`config.mk`:
```
export PLATFORM = asap7
export DESIGN_NAME = dac_mux_scanner_flat
export DESIGN_NICKNAME = d
export VERILOG_FILES = /design/src/rtl/dac_mux_pkg.sv /design/src/rtl/dac_mux_scanner_if.sv /design/src/rtl/dac_bit_shifter.sv /design/src/rtl/dac_mux_scanner.sv /design/src/flat_wrapper.sv
export SDC_FILE = /design/constraint.sdc
export NUM_CORES = 1
export LEC_CHECK = 0
export ABC_AREA = 1
export BUFFER_PORTS_ARGS = -buffer_cell BUFx2_ASAP7_75t_R
export CAP_MARGIN = 20
export CORE_UTILIZATION = 55
export CORNER = TC
export DETAILED_ROUTE_END_ITERATION = 10
export PLACE_DENSITY = 0.89
export SYNTH_ARGS = -nofsm -noshare
export SYNTH_HDL_FRONTEND = slang
export SYNTH_SLANG_ARGS = --single-unit
```
`constraint.sdc`:
```
# times in ps, capacitances in fF
create_clock -name clk -period 300 [get_ports clk]
set_input_delay 60 -clock clk [delete_from_list [all_inputs] [get_ports clk]]
set_output_delay 60 -clock clk [all_outputs]
set_load 2 [all_outputs]
```
`src/rtl/dac_mux_pkg.sv`:
```
// Shared types and default parameters for the multiplexed serial DAC scanner.
package dac_mux_pkg;
  localparam int DEF_DATA_W = 12;
  localparam int DEF_N_CH   = 6;
  localparam int DEF_HALF   = 2;
  localparam int DEF_LD_GAP = 2;
  localparam int DEF_LD_W   = 2;
  localparam int DEF_SETTLE = 4;
  localparam int DEF_CLR_W  = 2;
  localparam int CNT_W      = 16;

  typedef enum logic [2:0] {
    ST_IDLE, ST_CLEAR, ST_SHIFT, ST_GAP, ST_LOAD, ST_SETTLE
  } state_t;

  // clog2 that never yields a zero-width vector
  function automatic int clog2_1(input int n);
    return (n > 1) ? $clog2(n) : 1;
  endfunction
endpackage

```
`src/rtl/dac_mux_scanner_if.sv`:
```
// Control/write port and DAC/mux outputs of the scanner, grouped as one bus.
interface dac_mux_scanner_if #(
  parameter int DATA_W = dac_mux_pkg::DEF_DATA_W,
  parameter int N_CH   = dac_mux_pkg::DEF_N_CH
);
  localparam int CHW = dac_mux_pkg::clog2_1(N_CH);

  logic              start;
  logic              cont;
  logic              clr_req;
  logic              wr_en;
  logic [CHW-1:0]    wr_ch;
  logic [DATA_W-1:0] wr_data;
  logic              dac_clk;
  logic              dac_sdi;
  logic              dac_ld_n;
  logic              dac_clr_n;
  logic [N_CH-1:0]   mux_sel;
  logic              busy;
  logic              frame_done;

  modport master (
    output start, cont, clr_req, wr_en, wr_ch, wr_data,
    input  dac_clk, dac_sdi, dac_ld_n, dac_clr_n, mux_sel, busy, frame_done
  );
  modport slave (
    input  start, cont, clr_req, wr_en, wr_ch, wr_data,
    output dac_clk, dac_sdi, dac_ld_n, dac_clr_n, mux_sel, busy, frame_done
  );
endinterface

```
`src/rtl/dac_bit_shifter.sv`:
```
// Serializes one DAC code MSB first: latches on load, then 2*HALF cycles per bit,
// dac_clk low for the first HALF cycles and high for the last HALF.
module dac_bit_shifter import dac_mux_pkg::*; #(
  parameter int DATA_W = DEF_DATA_W,
  parameter int HALF   = DEF_HALF
) (
  input  logic              clk,
  input  logic              reset,
  input  logic              load,
  input  logic [DATA_W-1:0] din,
  output logic              dac_clk,
  output logic              dac_sdi,
  output logic              last
);
  localparam int DW = clog2_1(2 * HALF);
  localparam int BW = clog2_1(DATA_W);

  logic [DATA_W-1:0] sr;
  logic [DW-1:0]     div;
  logic [BW-1:0]     bitcnt;
  logic              run;
  logic              bit_end;

  assign bit_end = (div == DW'(2 * HALF - 1));
  assign last    = run && bit_end && (bitcnt == BW'(DATA_W - 1));

  always_ff @(posedge clk) begin
    if (reset) begin
      sr      <= '0;
      div     <= '0;
      bitcnt  <= '0;
      run     <= 1'b0;
      dac_clk <= 1'b1;
      dac_sdi <= 1'b0;
    end else begin
      // outputs trail the divider by one cycle so they come straight from flops
      if (run) begin
        dac_clk <= (div >= DW'(HALF));
        dac_sdi <= sr[DATA_W-1];
      end else begin
        dac_clk <= 1'b1;
        dac_sdi <= 1'b0;
      end
      if (load) begin
        sr     <= din;
        div    <= '0;
        bitcnt <= '0;
        run    <= 1'b1;
      end else if (run) begin
        if (bit_end) begin
          div    <= '0;
          sr     <= sr << 1;
          bitcnt <= bitcnt + 1'b1;
          if (last) run <= 1'b0;
        end else begin
          div <= div + 1'b1;
        end
      end
    end
  end
endmodule

```
`src/rtl/dac_mux_scanner.sv`:
```
// Scans a bank of DAC codes over N_CH mux channels: shift, load, then hold the
// analog mux on the channel while it settles. Optional DAC clear between channels.
module dac_mux_scanner import dac_mux_pkg::*; #(
  parameter int DATA_W = DEF_DATA_W,
  parameter int N_CH   = DEF_N_CH,
  parameter int HALF   = DEF_HALF,
  parameter int LD_GAP = DEF_LD_GAP,
  parameter int LD_W   = DEF_LD_W,
  parameter int SETTLE = DEF_SETTLE,
  parameter int CLR_W  = DEF_CLR_W
) (
  input  logic               clk,
  input  logic               reset,
  dac_mux_scanner_if.slave   bus
);
  localparam int CHW = clog2_1(N_CH);

  state_t            st, st_d;
  logic [CNT_W-1:0]  cnt, cnt_d;
  logic [CHW-1:0]    ch, ch_d;
  logic              rs, rs_d;
  logic              clr_pend, clr_take;
  logic              load, fd, go, last_ch, sh_last, wr_ok;
  logic [DATA_W-1:0] bank [N_CH];
  logic [DATA_W-1:0] sh_din;

  assign last_ch = (ch == CHW'(N_CH - 1));
  assign wr_ok   = bus.wr_en && ({1'b0, bus.wr_ch} < (CHW + 1)'(N_CH));
  // latched at the SHIFT-entry edge, so a write on that same edge lands next visit
  assign sh_din  = bank[ch_d];

  always_comb begin
    st_d     = st;
    cnt_d    = cnt + 1'b1;
    ch_d     = ch;
    rs_d     = rs;
    clr_take = 1'b0;
    load     = 1'b0;
    fd       = 1'b0;
    go       = 1'b0;
    case (st)
      ST_IDLE: begin
        cnt_d = '0;
        if (clr_pend) begin
          st_d     = ST_CLEAR;
          clr_take = 1'b1;
          rs_d     = 1'b0;
        end else if (bus.start) begin
          st_d = ST_SHIFT;
          ch_d = '0;
          load = 1'b1;
        end
      end
      ST_CLEAR: if (cnt == CNT_W'(CLR_W - 1)) begin
        cnt_d = '0;
        if (rs) begin
          st_d = ST_SHIFT;
          load = 1'b1;
        end else begin
          st_d = ST_IDLE;
        end
      end
      ST_SHIFT: begin
        cnt_d = '0;
        if (sh_last) st_d = ST_GAP;
      end
      ST_GAP: if (cnt == CNT_W'(LD_GAP - 1)) begin
        cnt_d = '0;
        st_d  = ST_LOAD;
      end
      ST_LOAD: if (cnt == CNT_W'(LD_W - 1)) begin
        cnt_d = '0;
        st_d  = ST_SETTLE;
      end
      ST_SETTLE: if (cnt == CNT_W'(SETTLE - 1)) begin
        cnt_d = '0;
        fd    = last_ch;
        ch_d  = last_ch ? '0 : ch + 1'b1;
        go    = !last_ch || bus.cont;
        // a pending clear slots in here; rs remembers whether to resume shifting
        if (clr_pend) begin
          st_d     = ST_CLEAR;
          clr_take = 1'b1;
          rs_d     = go;
        end else if (go) begin
          st_d = ST_SHIFT;
          load = 1'b1;
        end else begin
          st_d = ST_IDLE;
        end
      end
      default: st_d = ST_IDLE;
    endcase
  end

  always_ff @(posedge clk) begin
    if (reset) begin
      st             <= ST_IDLE;
      cnt            <= '0;
      ch             <= '0;
      rs             <= 1'b0;
      clr_pend       <= 1'b0;
      for (int i = 0; i < N_CH; i++) bank[i] <= '0;
      bus.dac_ld_n   <= 1'b1;
      bus.dac_clr_n  <= 1'b1;
      bus.mux_sel    <= '0;
      bus.busy       <= 1'b0;
      bus.frame_done <= 1'b0;
    end else begin
      st       <= st_d;
      cnt      <= cnt_d;
      ch       <= ch_d;
      rs       <= rs_d;
      clr_pend <= (clr_pend && !clr_take) || bus.clr_req;
      if (wr_ok) bank[bus.wr_ch] <= bus.wr_data;
      bus.dac_ld_n   <= (st != ST_LOAD);
      bus.dac_clr_n  <= (st != ST_CLEAR);
      bus.mux_sel    <= (st == ST_SETTLE) ? (N_CH'(1) << ch) : '0;
      bus.busy       <= (st != ST_IDLE);
      bus.frame_done <= fd;
    end
  end

  dac_bit_shifter #(.DATA_W(DATA_W), .HALF(HALF)) u_sh (
    .clk     (clk),
    .reset   (reset),
    .load    (load),
    .din     (sh_din),
    .dac_clk (bus.dac_clk),
    .dac_sdi (bus.dac_sdi),
    .last    (sh_last)
  );
endmodule

```
`src/flat_wrapper.sv`:
```
// flat-port wrapper written by rule: the top's interface ports become plain ports
module dac_mux_scanner_flat import dac_mux_pkg::*;
#(
  parameter int DATA_W = DEF_DATA_W,
  parameter int N_CH   = DEF_N_CH,
  parameter int HALF   = DEF_HALF,
  parameter int LD_GAP = DEF_LD_GAP,
  parameter int LD_W   = DEF_LD_W,
  parameter int SETTLE = DEF_SETTLE,
  parameter int CLR_W  = DEF_CLR_W
)
  (clk, reset, bus_start, bus_cont, bus_clr_req, bus_wr_en, bus_wr_ch, bus_wr_data, bus_dac_clk, bus_dac_sdi, bus_dac_ld_n, bus_dac_clr_n, bus_mux_sel, bus_busy, bus_frame_done);
  dac_mux_scanner_if #(.DATA_W(DATA_W), .N_CH(N_CH)) bus_i ();
  input  logic clk;
  input  logic reset;
  input wire logic [$bits(bus_i.start)-1:0] bus_start;
  input wire logic [$bits(bus_i.cont)-1:0] bus_cont;
  input wire logic [$bits(bus_i.clr_req)-1:0] bus_clr_req;
  input wire logic [$bits(bus_i.wr_en)-1:0] bus_wr_en;
  input wire logic [$bits(bus_i.wr_ch)-1:0] bus_wr_ch;
  input wire logic [$bits(bus_i.wr_data)-1:0] bus_wr_data;
  output wire logic [$bits(bus_i.dac_clk)-1:0] bus_dac_clk;
  output wire logic [$bits(bus_i.dac_sdi)-1:0] bus_dac_sdi;
  output wire logic [$bits(bus_i.dac_ld_n)-1:0] bus_dac_ld_n;
  output wire logic [$bits(bus_i.dac_clr_n)-1:0] bus_dac_clr_n;
  output wire logic [$bits(bus_i.mux_sel)-1:0] bus_mux_sel;
  output wire logic [$bits(bus_i.busy)-1:0] bus_busy;
  output wire logic [$bits(bus_i.frame_done)-1:0] bus_frame_done;
  assign bus_i.start = bus_start;
  assign bus_i.cont = bus_cont;
  assign bus_i.clr_req = bus_clr_req;
  assign bus_i.wr_en = bus_wr_en;
  assign bus_i.wr_ch = bus_wr_ch;
  assign bus_i.wr_data = bus_wr_data;
  assign bus_dac_clk = bus_i.dac_clk;
  assign bus_dac_sdi = bus_i.dac_sdi;
  assign bus_dac_ld_n = bus_i.dac_ld_n;
  assign bus_dac_clr_n = bus_i.dac_clr_n;
  assign bus_mux_sel = bus_i.mux_sel;
  assign bus_busy = bus_i.busy;
  assign bus_frame_done = bus_i.frame_done;
  dac_mux_scanner #(.DATA_W(DATA_W), .N_CH(N_CH), .HALF(HALF), .LD_GAP(LD_GAP), .LD_W(LD_W), .SETTLE(SETTLE), .CLR_W(CLR_W)) u_core (.clk(clk), .reset(reset), .bus(bus_i));
endmodule
```
Word level (Yosys, flattened, before mapping)
Memories as Yosys holds them, arrays and structs flattened.
Cells that the tools add are included.

storage, ports and cells
  register bits after elaboration = 55
  bits in writable memories = 72
  input bits = 21
  output and inout port bits = 12
  logic and storage cells = 121
  memories kept = 1

memory list
  memory       words  bits a word  rd ports  clocked after Yosys merged registers in  write ports  RTL line               text
  u_core.bank  6      12           1         0                                        6            dac_mux_scanner.sv:24  logic [DATA_W-1:0] bank [N_CH];

operators by class
  add/subtract/negate cells = 4
  magnitude comparators = 2
  equality and inequality tests = 20
  shift-type cells = 1
  muxes and demuxes = 50
  bitwise operators = 3
  reductions and logical operators = 24

operators with widths
  operator                                                                number
  12-bit two-way mux                                                      4
  16-bit one-hot mux with 3 select lines                                  1
  3-bit two-way mux                                                       13
  16-bit two-way mux                                                      2
  1-bit two-way mux                                                       22
  3-bit one-hot mux with 6 select lines                                   1
  16-bit by 1-bit adder with 16-bit output, second input constant         1
  16-bit by 1-bit equality test with 1-bit output, second input constant  1
  16-bit by 2-bit equality test with 1-bit output, second input constant  1
  2-bit by 1-bit != test with 1-bit output, second input constant         7
  12-bit OR reduction                                                     1
  3-bit equality test, second input constant                              3
  2-bit OR reduction                                                      4
  3-bit by 2-bit equality test with 1-bit output, second input constant   2
  2-bit two-way mux                                                       3
  3-bit one-hot mux with 2 select lines                                   1
  6-bit AND reduction                                                     1
  2-bit nonzero test                                                      3
  3-bit OR reduction                                                      2
  1-bit by 3-bit left shift with 6-bit output, first input constant       1
  4-bit by 1-bit adder with 4-bit output, second input constant           1
  4-bit equality test, second input constant                              1
  1-bit logical AND                                                       4
  1-bit one-hot mux with 2 select lines                                   2
  other kinds (17)                                                        22

Longest topological paths before layout
  word-level depth = 9
  mapped depth = 14
  mapped depth without buffers = 12

Modules after synthesis
A second synthesis with hierarchy kept.

second synthesis, totals
  cells, all modules = 780
  area total of the unflattened synthesis = 99.625 µm²

by module, submodules not included
  module           times used  cells an instance  area an instance (µm²)  seq. area each (µm²)
  dac_mux_scanner  1           641                82.639                  30.910
  dac_bit_shifter  1           139                16.986                  6.124

Worst setup path before layout
OpenSTA, ideal clock, no wires.

  path type = reg2reg
  start = register u_core.cnt[0]
  end = register u_core.u_sh.sr[0]
  setup time = 20.7 ps
  data arrival time = 305.7 ps
  data required time = 279.3 ps
  path slack = -26.4 ps
  stages on the path, launching flop included = 12
  buffers on the path = 1
  clock period less this slack = 326.4 ps
  cells stage by stage = DFFHQNx1 > INVx2 > NAND2x2 > NOR2x1 > NAND2x1 > OAI21x1 > AND3x1 > NOR2x2 > BUFx2 > AOI21x1 > OAI21x1 > AOI21x1

between the ends
  cells in the longest elaborated chain, start to end = 5
  elaborated cells on any way between the ends = 12
  classes of those cells = 2 x eq/ne; 6 x mux; 3 x reduce/logical; 1 x memory

ends and longest elaborated chain
  element                                                                                                                    RTL line                                      text
  start: declaration                                                                                                         dac_mux_scanner.sv:19                         logic [CNT_W-1:0] cnt, cnt_d;
  start signal: assignment                                                                                                   dac_mux_scanner.sv:111                        cnt <= cnt_d;
  16-bit by 2-bit equality test with 1-bit output / 16-bit by 1-bit equality test with 1-bit output (equally long branches)  dac_mux_scanner.sv:75, dac_mux_scanner.sv:54
  3-bit two-way mux, or another cell as far along                                                                            dac_mux_scanner.sv:75                         ST_SETTLE: if (cnt == CNT_W'(SETTLE - 1)) begin
  3-bit one-hot mux with 2 select lines / 1-bit one-hot mux with 3 select lines (equally long branches)                      dac_mux_scanner.sv:41                         case (st)
  memory 6 x 12 bit / 2-bit nonzero test (equally long branches)                                                             -
  12-bit two-way mux / 2-bit AND reduction (equally long branches)                                                           -
  end signal: assignment                                                                                                     dac_bit_shifter.sv:45                         sr <= din;
  end signal: assignment                                                                                                     dac_bit_shifter.sv:52                         sr <= sr << 1;
  end: declaration                                                                                                           dac_bit_shifter.sv:18                         logic [DATA_W-1:0] sr;

Parallel ways exist; a longest one is shown, timed or not.
A chain may end at the register's enable or synchronous reset.

Worst setup path in the final report
  start = register u_core.cnt[0]
  end = register u_core.u_sh.sr[5]

Same word-level chain as after synthesis.

==> flow_metrics.env <==
export IMPL_status="finished with violations"
export IMPL_violations="negative setup slack"
export IMPL_cp_slowest_cell="DFFHQNx1"
export IMPL_power_density_nw_per_um2=13100
export IMPL_worstMarginPinSlew_ps=99.1
export IMPL_synth_top_cell_by_area="DFFHQNx1"
export IMPL_avgRoutedWirePerCell_um=2.10
export IMPL_detail_route_vias_per_cell=7.26
export IMPL_syn_area_sq_um=95.2
export IMPL_syn_nets=774
export IMPL_hold_viol_final=0
export IMPL_drive_gt1_frac=0.260
export IMPL_multi_input_area_sq_um=48.2
export IMPL_grt_overflow=0
export IMPL_fin_setup_tns_ps=-356
export IMPL_start_util=0.560
export IMPL_area_growth_pct=20.0
export IMPL_cp_required_ps=368
export IMPL_synth_ff_type="DFFHQNx1"
export IMPL_core_sq_um=170
export IMPL_n_fill_cell=693
export IMPL_vdd_drop_max_mv=4.60
export IMPL_leakage_nw=115
export IMPL_setup_viol=24
export IMPL_vias=7004
export IMPL_finish_utilization=0.672
export IMPL_start_kind="register"
export IMPL_cp_top_family="simple AND/OR/NAND/NOR gates"
export IMPL_htree_levels=4
export IMPL_rsz0062_at_grt="yes"
export IMPL_cts_root_buf="BUFx4"
export IMPL_dr_first_iter_drc_count=183
export IMPL_dp_cells=910
export IMPL_io_buffers=32
export IMPL_drc=0
export IMPL_cts_made_buffers=17
export IMPL_max_cap_violations=0
export IMPL_power_mw=1.50
export IMPL_dp_final_hpwl_mm=1.33
export IMPL_cp_data_arrival_time_ps=395
export IMPL_gp_congestion=0.576
export IMPL_clock_skew_final_ps=8.08
export IMPL_grt_max_degree=27
export IMPL_synthTopCellsByArea="DFFHQNx1 (39%), AOI21x1 (13%), OAI21x1 (8.0%)"
export IMPL_hold_class="in -> reg"
export IMPL_seq_area_sq_um=37.0
export IMPL_syn_avg_cell_area_sq_um=0.126
export IMPL_final_cells=965
export IMPL_synth_most_common_cell="DFFHQNx1"
export IMPL_clk_transition_reported_paths_ps=16
export IMPL_ant_nets=0
export IMPL_worst_path_max_fanout=12
export IMPL_synthDominantCellAreaShare=0.389
export IMPL_finalCritPeriodShare=1.09
export IMPL_grtUsageTotal=0.108
export IMPL_syn_instance_count=753
export IMPL_path_cells="INVx2, NAND2x2, NOR2x1, NAND2x1, OAI21x1, BUFx6f, AND3x1, NOR2x2, BUFx6f, AOI21x1, OAI21x1, AOI21x1"
export IMPL_finalWirelength_mm=2.03
export IMPL_yosys_warnings=3
export IMPL_cts_sinks=127
export IMPL_die_x_um=15.2
export IMPL_grt_pass1_vias=6573
export IMPL_grt_first_pass_wirelength_mm=3.18
export IMPL_num_io_pins=33
export IMPL_synth_seq_cells=127
export IMPL_nNetsFinal=877
export IMPL_crit_buf_inv=3
export IMPL_slowest_delay_ps=58
export IMPL_synth_common_cells="DFFHQNx1 (127), INVx1 (126), AOI21x1 (104)"
export IMPL_cts_tree="built"
export IMPL_netlist_cell_type_count=37
export IMPL_firstDrtPassIters=4
export IMPL_antenna_cells=0
export IMPL_row_count=48
export IMPL_dieArea_sq_um=230
export IMPL_cts_buffer_depth=2
export IMPL_slew_violations=0
export IMPL_fmax_mhz=3060
export IMPL_crit_type="reg -> reg"
export IMPL_die_h_um=15.2
export IMPL_ys_seq_area_frac=0.389
export IMPL_relSlewSlack=0.690
export IMPL_clock_latency_ps=85
export IMPL_fin_ws_ps=-27.2
export IMPL_fin_crit_ps=327
export IMPL_ys_async_sr_fraction=0
export IMPL_crit_path_end_kind="register"
## cell usage in the layout, fill, tap and decap left out, types with 4 or more instances in the layout
| cell | instances |
|---|---|
| AND2x2 | 16 |
| INVx5 | 5 |
| AO32x1 | 48 |
| OR3x1 | 10 |
| NOR2x1 | 30 |
| OAI21x1 | 65 |
| OA21x2 | 5 |
| DFFHQNx1 | 127 |
| NOR2x2 | 5 |
| AND3x1 | 39 |
| AND3x4 | 4 |
| INVx2 | 8 |
| AO21x1 | 21 |
| CKINVDCx5p33 | 4 |
| NAND2x1 | 44 |
| BUFx3 | 70 |
| BUFx10 | 18 |
| INVx1 | 124 |
| AO22x1 | 22 |
| AOI21x1 | 104 |
| BUFx6f | 25 |
| NAND2x2 | 4 |
| BUFx2 | 34 |
| INVx3 | 4 |
## what timing repair did
item                                    in CTS  in global routing
gates resized for setup                     16                  7
endpoints found under the setup margin      30                 35
gates cloned                                 1                  3
endpoints found under the hold margin        1                  0
pin swaps                                    9                 12
setup buffers                               10                  8
hold buffers                                 1                  0
## path summary, 6_finish.rpt
path | startpoint | end | slack, ps | cells past startpoint
worst max-delay path | u_core.cnt[0]$_SDFF_PP0_ | u_core.u_sh.sr[5]$_SDFFE_PP0P_ | -27 | 12
worst min-delay path | bus_wr_data[6] | u_core.bank[5][6]$_DFFE_PP_ | 4 | 2
worst max register to register | u_core.cnt[0]$_SDFF_PP0_ | u_core.u_sh.sr[5]$_SDFFE_PP0P_ | -27 | 12
worst min register to register | u_core.u_sh.sr[11]$_SDFFE_PP0P_ | u_core.u_sh.dac_sdi$_SDFF_PP0_ | 61 | 2
## cells by family after synthesis
group           synth area share
xor+xnor                 0.00505
buf+inv                    0.114
flops                      0.389
simple gates               0.165
compound gates             0.327
## worst register-to-register path: cells and delay by family, from the launching register on
kind,cells,stage delay [ps]
buf+inv,3,73
simple gates,5,99
flops,1,58
compound gates,4,82
## metrics by stage
| step | hold WS (ps) | cell area [sq um] | worst slack, ps |
|---|---|---|---|
| CTS | 3.31 | 113 | -14.9 |
| detailed placement | 62.1 | 105 | -16.9 |
| global placement | 61.6 | 105 | -14.3 |
| finish | 4.19 | 114 | -27.2 |
| global route | 0.437 | 114 | -32.2 |
| floorplan | 59.6 | 96.2 | -19.9 |
## per-layer routing
metal  wire length [um]  share of wire  vias to the layer above  GRT usage
M1                    -              -                     2747          -
M7                    0              0                        -          0
M6                    0              0                        0          0
M5                   28          0.014                        0     0.0194
M4                  258           0.13                       28     0.0328
M3                 1050           0.52                      483      0.226
M2                  693           0.34                     3746      0.244
## flip-flops by register name (all words and copies together) (netlist names), 2 cells and up
name                flops
u_core.bus.mux_sel      6
u_core.st               3
u_core.u_sh.div         2
u_core.cnt             16
u_core.ch               3
u_core.bank            72
u_core.u_sh.sr         12
u_core.u_sh.bitcnt      4
## report_power, final
group	total (mW)	leakage (nW)	switching, mW	internal [mW]
logic	0.349	78.6	0.187	0.162
registers	0.583	28.0	0.0196	0.563
clock network	0.567	8.05	0.247	0.321
total	1.50	115	0.453	1.05
## area by class of cell
class                           instances  area share
Inverter                              138      0.0579
Tap cell                               96      0.0245
Multi-Input combinational cell        440       0.422
Clock inverter                         12      0.0208
Sequential cell                       127       0.324
Clock buffer                           20      0.0369
Timing Repair Buffer                  132       0.114
Note: power is estimated with default switching activity, not from simulation.
